### src/rtl/control_fsm.sv
`default_nettype none
// ============================================================================
// Module   : control_fsm
// Purpose  : Multi-cycle control unit for the basic processor. Moves each
//            instruction through FETCH, DECODE, EXEC, MEM and WB with a
//            memory handshake. Also provides HALT, an illegal-opcode trap and
//            a memory-timeout trap.
// Revision : 1.0 - initial multi-cycle release
// ============================================================================
module control_fsm #(
    parameter int OPW  = 4,
    parameter int ALUW = 2,
    parameter int TMO  = 16
) (
    input  logic            clk,
    input  logic            rst,
    input  logic            start,
    input  logic [OPW-1:0]  opcd,
    input  logic            mem_ack,
    input  logic            clr_trap,
    output logic [ALUW-1:0] alucnt,
    output logic [1:0]      sel,
    output logic            we,
    output logic [1:0]      branch,
    output logic            ir_we,
    output logic            pc_inc,
    output logic            mem_req,
    output logic            mem_we,
    output logic            busy,
    output logic            halted,
    output logic            trap,
    output logic [1:0]      trap_cause
);

    // The timeout counter keeps at least one bit so that TMO=0 still elaborates.
    localparam int c_CW = (TMO > 0) ? $clog2(TMO + 1) : 1;
    localparam logic [c_CW-1:0] c_TLAST = (TMO > 0) ? c_CW'(TMO - 1) : '0;

    localparam logic [2:0] c_IDLE   = 3'd0;
    localparam logic [2:0] c_FETCH  = 3'd1;
    localparam logic [2:0] c_DECODE = 3'd2;
    localparam logic [2:0] c_EXEC   = 3'd3;
    localparam logic [2:0] c_MEM    = 3'd4;
    localparam logic [2:0] c_WB     = 3'd5;
    localparam logic [2:0] c_TRAP   = 3'd6;
    localparam logic [2:0] c_HALT   = 3'd7;

    localparam logic [3:0] c_OP_NOP  = 4'h0;
    localparam logic [3:0] c_OP_ADD  = 4'h1;
    localparam logic [3:0] c_OP_SUB  = 4'h2;
    localparam logic [3:0] c_OP_AND  = 4'h3;
    localparam logic [3:0] c_OP_OR   = 4'h4;
    localparam logic [3:0] c_OP_LD   = 4'h5;
    localparam logic [3:0] c_OP_ST   = 4'h6;
    localparam logic [3:0] c_OP_LDI  = 4'h7;
    localparam logic [3:0] c_OP_BEQ  = 4'hC;
    localparam logic [3:0] c_OP_BLT  = 4'hD;
    localparam logic [3:0] c_OP_HALT = 4'hF;

    logic [2:0]      r_state;
    logic [2:0]      w_next;
    logic [3:0]      r_op;
    logic [c_CW-1:0] r_cnt;
    logic [1:0]      r_cause;
    logic            w_hi_zero;
    logic            w_legal;
    logic            w_tmo;
    logic            w_memwait;
    logic [1:0]      w_alu;

    // Opcode bits above the 4-bit field must be zero for a legal instruction.
    generate
        if (OPW > 4) begin : g_wide
            assign w_hi_zero = (opcd[OPW-1:4] == '0);
        end else begin : g_narrow
            assign w_hi_zero = 1'b1;
        end
    endgenerate

    // Legal-opcode check on the opcode being decoded.
    always_comb begin
        w_legal = 1'b0;
        case (opcd[3:0])
            c_OP_NOP, c_OP_ADD, c_OP_SUB, c_OP_AND, c_OP_OR, c_OP_LD,
            c_OP_ST, c_OP_LDI, c_OP_BEQ, c_OP_BLT, c_OP_HALT: w_legal = w_hi_zero;
            default: w_legal = 1'b0;
        endcase
    end

    assign w_memwait = (r_state == c_FETCH) || (r_state == c_MEM);
    assign w_tmo     = (TMO > 0) && (r_cnt == c_TLAST);

    // Next-state selection. An ack always takes priority over a timeout.
    always_comb begin
        w_next = r_state;
        case (r_state)
            c_IDLE:   if (start) w_next = c_FETCH;
            c_FETCH: begin
                if (mem_ack)    w_next = c_DECODE;
                else if (w_tmo) w_next = c_TRAP;
            end
            c_DECODE: begin
                if (!w_legal)                     w_next = c_TRAP;
                else if (opcd[3:0] == c_OP_HALT)  w_next = c_HALT;
                else if (opcd[3:0] == c_OP_NOP)   w_next = c_FETCH;
                else                              w_next = c_EXEC;
            end
            c_EXEC:   w_next = ((r_op == c_OP_LD) || (r_op == c_OP_ST)) ? c_MEM : c_FETCH;
            c_MEM: begin
                if (mem_ack)    w_next = (r_op == c_OP_ST) ? c_FETCH : c_WB;
                else if (w_tmo) w_next = c_TRAP;
            end
            c_WB:     w_next = c_FETCH;
            c_TRAP:   if (clr_trap) w_next = c_IDLE;
            c_HALT:   if (start) w_next = c_FETCH;
            default:  w_next = c_IDLE;
        endcase
    end

    // State, latched opcode, timeout counter and trap cause.
    always_ff @(posedge clk) begin
        if (rst) begin
            r_state <= c_IDLE;
            r_op    <= 4'h0;
            r_cnt   <= '0;
            r_cause <= 2'b00;
        end else begin
            r_state <= w_next;
            if (r_state == c_DECODE) r_op <= opcd[3:0];
            // Count only while still waiting in FETCH/MEM; any move clears it.
            if ((TMO > 0) && w_memwait && (w_next == r_state))
                r_cnt <= r_cnt + c_CW'(1);
            else
                r_cnt <= '0;
            if (w_memwait && (w_next == c_TRAP))
                r_cause <= 2'b10;
            else if ((r_state == c_DECODE) && (w_next == c_TRAP))
                r_cause <= 2'b01;
            else if ((r_state == c_TRAP) && clr_trap)
                r_cause <= 2'b00;
        end
    end

    // Output decode from state and latched opcode; all outputs are forced low while rst is high.
    always_comb begin
        w_alu      = 2'd0;
        sel        = 2'd0;
        we         = 1'b0;
        branch     = 2'b00;
        ir_we      = 1'b0;
        pc_inc     = 1'b0;
        mem_req    = 1'b0;
        mem_we     = 1'b0;
        busy       = 1'b0;
        halted     = 1'b0;
        trap       = 1'b0;
        trap_cause = 2'b00;
        if (!rst) begin
            case (r_state)
                c_FETCH: begin
                    busy    = 1'b1;
                    mem_req = 1'b1;
                    ir_we   = mem_ack;
                end
                c_DECODE: begin
                    busy   = 1'b1;
                    pc_inc = w_legal && (opcd[3:0] != c_OP_HALT);
                end
                c_EXEC: begin
                    busy = 1'b1;
                    case (r_op)
                        c_OP_ADD: begin w_alu = 2'd0; we = 1'b1; end
                        c_OP_SUB: begin w_alu = 2'd1; we = 1'b1; end
                        c_OP_AND: begin w_alu = 2'd2; we = 1'b1; end
                        c_OP_OR:  begin w_alu = 2'd3; we = 1'b1; end
                        c_OP_LDI: begin sel = 2'd1;   we = 1'b1; end
                        c_OP_BEQ: begin w_alu = 2'd1; branch = 2'b01; end
                        c_OP_BLT: begin w_alu = 2'd1; branch = 2'b10; end
                        default:  w_alu = 2'd0;
                    endcase
                end
                c_MEM: begin
                    busy    = 1'b1;
                    mem_req = 1'b1;
                    mem_we  = (r_op == c_OP_ST);
                end
                c_WB: begin
                    busy = 1'b1;
                    sel  = 2'd2;
                    we   = 1'b1;
                end
                c_TRAP: begin
                    trap       = 1'b1;
                    trap_cause = r_cause;
                end
                c_HALT:  halted = 1'b1;
                default: busy = 1'b0;
            endcase
        end
        alucnt = ALUW'(w_alu);
    end

endmodule
`default_nettype wire
### config.mk
export PLATFORM = ihp-sg13g2
export DESIGN_NAME = control_fsm
export DESIGN_NICKNAME = d
export VERILOG_FILES = /design/src/rtl/control_fsm.sv
export SDC_FILE = /design/constraint.sdc
export NUM_CORES = 1
export LEC_CHECK = 0
export BUFFER_PORTS_ARGS = -buffer_cell sg13g2_buf_1
export CORE_MARGIN = 18
export CORE_UTILIZATION = 35
export CTS_CLUSTER_DIAMETER = 120
export CTS_CLUSTER_SIZE = 5
export DETAILED_ROUTE_END_ITERATION = 10
export MAX_ROUTING_LAYER = Metal4
export PLACE_DENSITY = 0.64
export SETUP_SLACK_MARGIN = 0.5
export SKIP_LAST_GASP = 1
export SLEW_MARGIN = 20
export SYNTH_ARGS = -nofsm -noshare
export SYNTH_HDL_FRONTEND = slang
export SYNTH_SLANG_ARGS = --single-unit
### constraint.sdc
create_clock -name clk -period 3 [get_ports clk]
set_clock_uncertainty 0.15 [all_clocks]
set_input_delay 0.6 -clock clk [delete_from_list [all_inputs] [get_ports clk]]
set_output_delay 0.6 -clock clk [all_outputs]
set_load 0.005 [all_outputs]
==> flow_summary.json, run 1 <==
{
  "insertion_delay_ns": 0.18,
  "rows": 19,
  "vias_per_cell": 6.07,
  "syn_area_per_cell_um2": 13.7,
  "final-max-slew-violation-count": 0,
  "fin_cells": 189,
  "rsz0062_at_grt": "false",
  "grt_pass1_wl_um": 6540,
  "routed_wl_um": 4090,
  "crit_buf_inv": 3,
  "cp-start-kind": "input pin",
  "yosysMostFrequentCell": "nor2_1",
  "final_nets": 200,
  "syn_area_mm2": 0.00204,
  "io_pins": 25,
  "relSlewSlack_pct": 88.1,
  "initial_core_util_pct": 37.4,
  "dp_cells": 186,
  "synth_common_cells": "nor2_1 (16), dfrbpq_1 (14), a21oi_1 (13), nor3_1 (13), nand2_1 (12)",
  "wl_per_cell_um": 21.6,
  "overflow": 0,
  "coreArea_mm2": 0.00545,
  "fin_tns_setup_ns": 0,
  "worst_pin_slew_ns": 0.298,
  "drc": 0,
  "first_iter_violations": 100,
  "drv_fanout": 0,
  "hold_class": "flip-flop to flip-flop",
  "wl_metal4_um": 90,
  "gr-usage-all-layers_pct": 6.36,
  "yosys.area.top_type_share_pct": 33.6,
  "yosysTopAreaCell": "dfrbpq_1",
  "setup_violations": 0,
  "min_period_ns": 2.16,
  "cts_setup_buffers": 0,
  "yosys_most_used_dff": "dfrbpq_1",
  "n_antenna_cell": 0,
  "htree_num_levels": 1,
  "gp_congestion": 0.533,
  "tritoncts": "built",
  "die_area_mm2": 0.0126,
  "synthSimpleGateAreaFrac_pct": 42.1,
  "hold_viol": 0,
  "yosys_warnings": 1,
  "slowest_delay_ns": 0.18,
  "cts_made_buffers": 3,
  "io_buffers": 24,
  "wl_metal2_um": 2260,
  "dr.max_layer_used": "Metal4",
  "synthXorXnorAreaFrac_pct": 3.56,
  "dr_wl_metal3_um": 1740,
  "place_hpwl_um": 3360,
  "fmax_mhz": 463,
  "cp_slowest_cell": "nor3_1",
  "utilization_pct": 42.3,
  "clockBufferDepth": 2,
  "drive_gt1_share_pct": 5.29,
  "fp.dieW_um": 112,
  "status": "complete, no violations",
  "critical_path_arrival_ns": 1.41,
  "yosys.cell_types.count": 32,
  "areaGrowthSynthToFinish_pct": 12.9,
  "die_y_um": 112,
  "synthTopCellsByArea": "dfrbpq_1 (34%), a21oi_1 (5.8%), nor3_1 (5.8%)",
  "clock-root-buffer": "buf_4",
  "synth_compound_area_share_pct": 11.3,
  "grt_pass1_vias": 1122,
  "ys_seq_area_share_pct": 33.6,
  "cts_sinks": 14,
  "yosys-mux-area-fraction_pct": 2.67,
  "cts_resized": 0,
  "tap_cells": 0,
  "ys_ff_latch": 14,
  "path_common_cell": "buf_1",
  "vias": 1147,
  "postRouteAntennaNets": 0,
  "vdd.ir_drop.worst_mv": 1.09,
  "antenna_found_initial": 0,
  "firstDrtPassIters": 4,
  "critPathMaxFanout": 7,
  "grt_max_degree": 9,
  "maxCapViolations": 0,
  "synth_comb_area_leader": "simple AND/OR/NAND/NOR gates",
  "crit_required_ns": 2.25,
  "synth_cells": 149,
  "end_kind": "output pin",
  "clk_pin_slew_ns": 0.05,
  "hold_buffers": 0,
  "p_leak_uw": 0.201,
  "path_cells": "buf_1, buf_1, nand2b_1, nor3_1, and2_1, buf_1",
  "critPathTopFamily": "simple AND/OR/NAND/NOR gates",
  "path_class": "input pin to output pin",
  "power.density_mw_per_mm2": 183,
  "min_period_over_period_pct": 72.0
}
[routing by layer]
layer | global-route usage [%] | up-vias
Metal4 | 0 | 0
Metal3 | 6.50 | 24
Metal1 | - | 596
Metal5 | - | -
Metal2 | 12.5 | 527
[final cells by class]
cell class,count,area [um2]
multi-input combinational,122,1220
fill,356,3140
inverter,4,23.6
tie,14,102
sequential,14,686
timing repair buffer,32,232
clock buffer,3,43.5
[placed cells by master, fill, tap and decap left out, types with 2 or more instances in the layout]
cell	Yosys	routed
nand2_1	12	12
nor4_2	2	2
nand4_1	3	3
and2_1	7	7
nor2_1	16	16
xor2_1	4	4
a21oi_1	13	13
dfrbpq_1	14	14
or3_1	3	3
a221oi_1	3	3
and3_1	3	3
tiehi	1	14
or4_1	2	2
buf_1	3	32
mux2_1	3	3
nor3_1	13	13
nor2_2	2	2
nor2b_1	8	8
nand3_1	7	7
nand2b_1	9	9
nand2b_2	2	2
inv_1	3	3
buf_4	2	3
o21ai_1	5	5
[power by group]
part,internal [uW],switching [uW]
Combinational,29.9,47.9
Clock,37.0,38.7
Sequential,262,6.00
[through the flow]
stage                     setup slack (ns)  hold WS (ns)  area, um2  power [uW]
final                                0.839         0.175       2300         421
after global routing                 0.734         0.208       2300         440
after CTS                            0.832         0.177       2300         422
after detailed placement             0.832         0.160       2260         347
after global placement               0.895         0.153       2260         346
after floorplan                       1.26         0.132       2130         333
[kinds of logic (layout without fill, tap and decap cells)]
logic type	after synthesis	count (layout)
AOI/OAI and AO/OA	23	23
buffers and inverters	12	39
xor gates and xnor gates	5	5
and+or+nand+nor	91	91
muxes	3	3
DFF	14	14
other	1	14
[sequential cells by signal (all words and copies together) (netlist names)]
signal / cells
r_op: 4
r_cause: 2
r_cnt: 5
r_state: 3
[path summary, 6_finish.rpt]
check | startpoint | to | slack (ns) | cells after the start
setup / recovery | rst | trap_cause[0] | 0.84 | 6
hold reg to reg | r_cnt[0]$_SDFF_PP0_ | r_cnt[0]$_SDFF_PP0_ | 0.17 | 1
setup reg to reg | r_state[0]$_SDFF_PP0_ | r_cause[0]$_SDFFE_PP0P_ | 1.16 | 8
hold / removal | r_cnt[0]$_SDFF_PP0_ | r_cnt[0]$_SDFF_PP0_ | 0.17 | 1
Note: power is estimated with default switching activity, not from simulation.
==> run 2: changes to the inputs <==
Settings changed: PLACE_DENSITY 0.64 to 0.66.
Clock period 3 ns to 1.8 ns, I/O delays scaled along.
==> flow_summary.json, run 2 (same netlist as run 1, synthesis figures left out) <==
{
  "r2r_setup_slack_ns": 0.29,
  "wl_per_cell_um": 22.2,
  "rows": 19,
  "antenna_found_initial": 0,
  "vias": 1305,
  "layout_common_cells": "buf_1 (35), buf_2 (24), tiehi (14)",
  "utilization_pct": 52.8,
  "gp_congestion": 0.573,
  "hold_class": "input pin to flip-flop",
  "crit_required_ns": 1.29,
  "clk_pin_slew_ns": 0.05,
  "die_y_um": 112,
  "n_antenna_cell": 0,
  "routed_wl_um": 4990,
  "insertion_delay_ns": 0.18,
  "drv_fanout": 0,
  "cp-start-kind": "flip-flop",
  "htree_num_levels": 1,
  "fp.dieW_um": 112,
  "largest_reg_flops": 5,
  "io_pins": 25,
  "place_hpwl_um": 3240,
  "p_leak_uw": 0.174,
  "grt_pass1_wl_um": 7360,
  "final_nets": 236,
  "grt_pass1_vias": 1257,
  "initial_core_util_pct": 37.4,
  "fin_tns_setup_ns": 0,
  "postRouteAntennaNets": 0,
  "power_switching_uw": 183,
  "path_class": "flip-flop to output pin",
  "critPathMaxFanout": 6,
  "tap_cells": 0,
  "reg.largest.list": "r_cnt (5), r_op (4), r_state (3)",
  "end_kind": "output pin",
  "critPathTopFamily": "simple AND/OR/NAND/NOR gates",
  "slowest_delay_ns": 0.21,
  "first_iter_violations": 128,
  "cp_slowest_cell": "or3_2",
  "grt_max_degree": 9,
  "holdPathStages": 2,
  "drc": 0,
  "r2r_cells": 9,
  "vias_per_cell": 5.80,
  "dp_cells": 186,
  "vdd.ir_drop.worst_mv": 1.73,
  "p_seq_share_pct": 57.4,
  "crit_buf_inv": 2,
  "cts_sinks": 14,
  "status": "complete, no violations",
  "rsz0062_at_grt": "true",
  "power.density_mw_per_mm2": 272,
  "rr_startpoint": "r_state[2]$_SDFF_PP0_",
  "p_int_uw": 599,
  "hold_start": "rst",
  "drive_gt1_share_pct": 33.8,
  "cts_made_buffers": 3,
  "final_common_cell": "buf_1",
  "setup_violations": 0,
  "min_period_ns": 1.56,
  "worstHoldEndpoint": "r_cause[0]$_SDFFE_PP0P_",
  "maxCapViolations": 0,
  "relSlewSlack_pct": 89.4,
  "gr-usage-all-layers_pct": 7.28,
  "min_period_over_period_pct": 86.9,
  "switching_share_pct": 23.4,
  "p_comb_share_pct": 26.3,
  "tritoncts": "built",
  "critical_path_arrival_ns": 1.05,
  "fmax_mhz": 639,
  "clock-root-buffer": "buf_4",
  "path_common_cell": "buf_2",
  "fin_cells": 225,
  "path_cells": "buf_2, nand2b_2, or3_2, nor2_1, a21o_1, buf_2",
  "io_buffers": 24,
  "areaGrowthSynthToFinish_pct": 41.0,
  "top_register": "r_cnt",
  "power_frac_clock_pct": 16.3,
  "final-max-slew-violation-count": 0,
  "overflow": 0,
  "clockBufferDepth": 2,
  "die_area_mm2": 0.0126,
  "firstDrtPassIters": 4,
  "worst_pin_slew_ns": 0.265,
  "coreArea_mm2": 0.00545,
  "r2r-end": "r_cnt[4]$_SDFF_PP0_",
  "hold_viol": 0
}
## run 2: cell types whose count changed in the layout (fill, tap and decap cells not counted), moves of 5 or more
cell	before	now
nor3_1	13	4
nor3_2	0	9
buf_2	0	24
buf_8	0	6
dfrbpq_1	14	8
nor2_2	2	7
dfrbpq_2	0	6
nor2_1	16	11
## run 2: power groups by stage
| stage | Sequential (uW) | Combinational, uW | Clock [uW] |
|---|---|---|---|
| final | 449 | 206 | 127 |
| after global routing | 449 | 224 | 142 |
| after CTS | 448 | 177 | 135 |
| after detailed placement | 455 | 123 | 0 |
| after global placement | 456 | 123 | 0 |
| after floorplan | 448 | 111 | 0 |
## run 2: per-stage QoR
stage                     hold WS, ns  setup WS (ns)  total power (uW)  area (um2)
final                           0.153          0.236               781        2880
after global routing            0.139          0.159               815        2880
after CTS                       0.149          0.325               760        2720
after detailed placement        0.158          0.167               578        2260
after global placement          0.149          0.164               578        2260
after floorplan                 0.132          0.411               559        2150
## run 2: worst max-delay path by stage
| stage | from | to | slack (ns) | depth (start not counted) |
|---|---|---|---|---|
| 4_1_cts | r_state[2]$_SDFF_PP0_ | we | 0.32 | 5 |
| 3_5_place_dp | mem_ack | r_cause[1]$_SDFFE_PP0P_ | 0.17 | 7 |
| 5_1_grt | r_state[2]$_SDFF_PP0_ | r_cnt[4]$_SDFF_PP0_ | 0.16 | 9 |
| 2_1_floorplan | opcd[0] | r_cause[0]$_SDFFE_PP0P_ | 0.41 | 5 |
| 3_3_place_gp | mem_ack | r_cause[1]$_SDFFE_PP0P_ | 0.16 | 7 |
| 6_report | r_state[2]$_SDFF_PP0_ | we | 0.24 | 6 |
## run 2: repair_timing
item / 4_1_cts / 5_1_grt
resized for setup: 47 / 22
pin swaps: 20 / 14
hold endpoints to repair: 0 / 0
hold buffers: 0 / 0
setup endpoints to repair: 23 / 24
setup buffers: 28 / 8
## run 2: layout make-up
type	instances	area, um2
Multi-Input combinational cell	122	1350
Clock buffer	3	43.5
Sequential cell	14	697
Timing Repair Buffer	68	657
Fill cell	333	2570
Inverter	4	30.8
Tie cell	14	102
## run 2: worst register-to-register path, stage delays in order, from the launching register on
cell      delay (ns)
dfrbpq_2        0.19
buf_2           0.09
buf_8           0.08
buf_8           0.07
a221oi_1        0.19
buf_1           0.13
o21ai_1         0.06
and2_1          0.09
or4_1           0.28
nor2_1          0.07
## run 2: routing by layer
| metal | wire [um] | vias up | track usage, % |
|---|---|---|---|
| Metal1 | - | 671 | - |
| Metal3 | 1920 | 54 | 7.13 |
| Metal5 | 0 | - | - |
| Metal4 | 217 | 0 | 0 |
| Metal2 | 2860 | 580 | 14.8 |
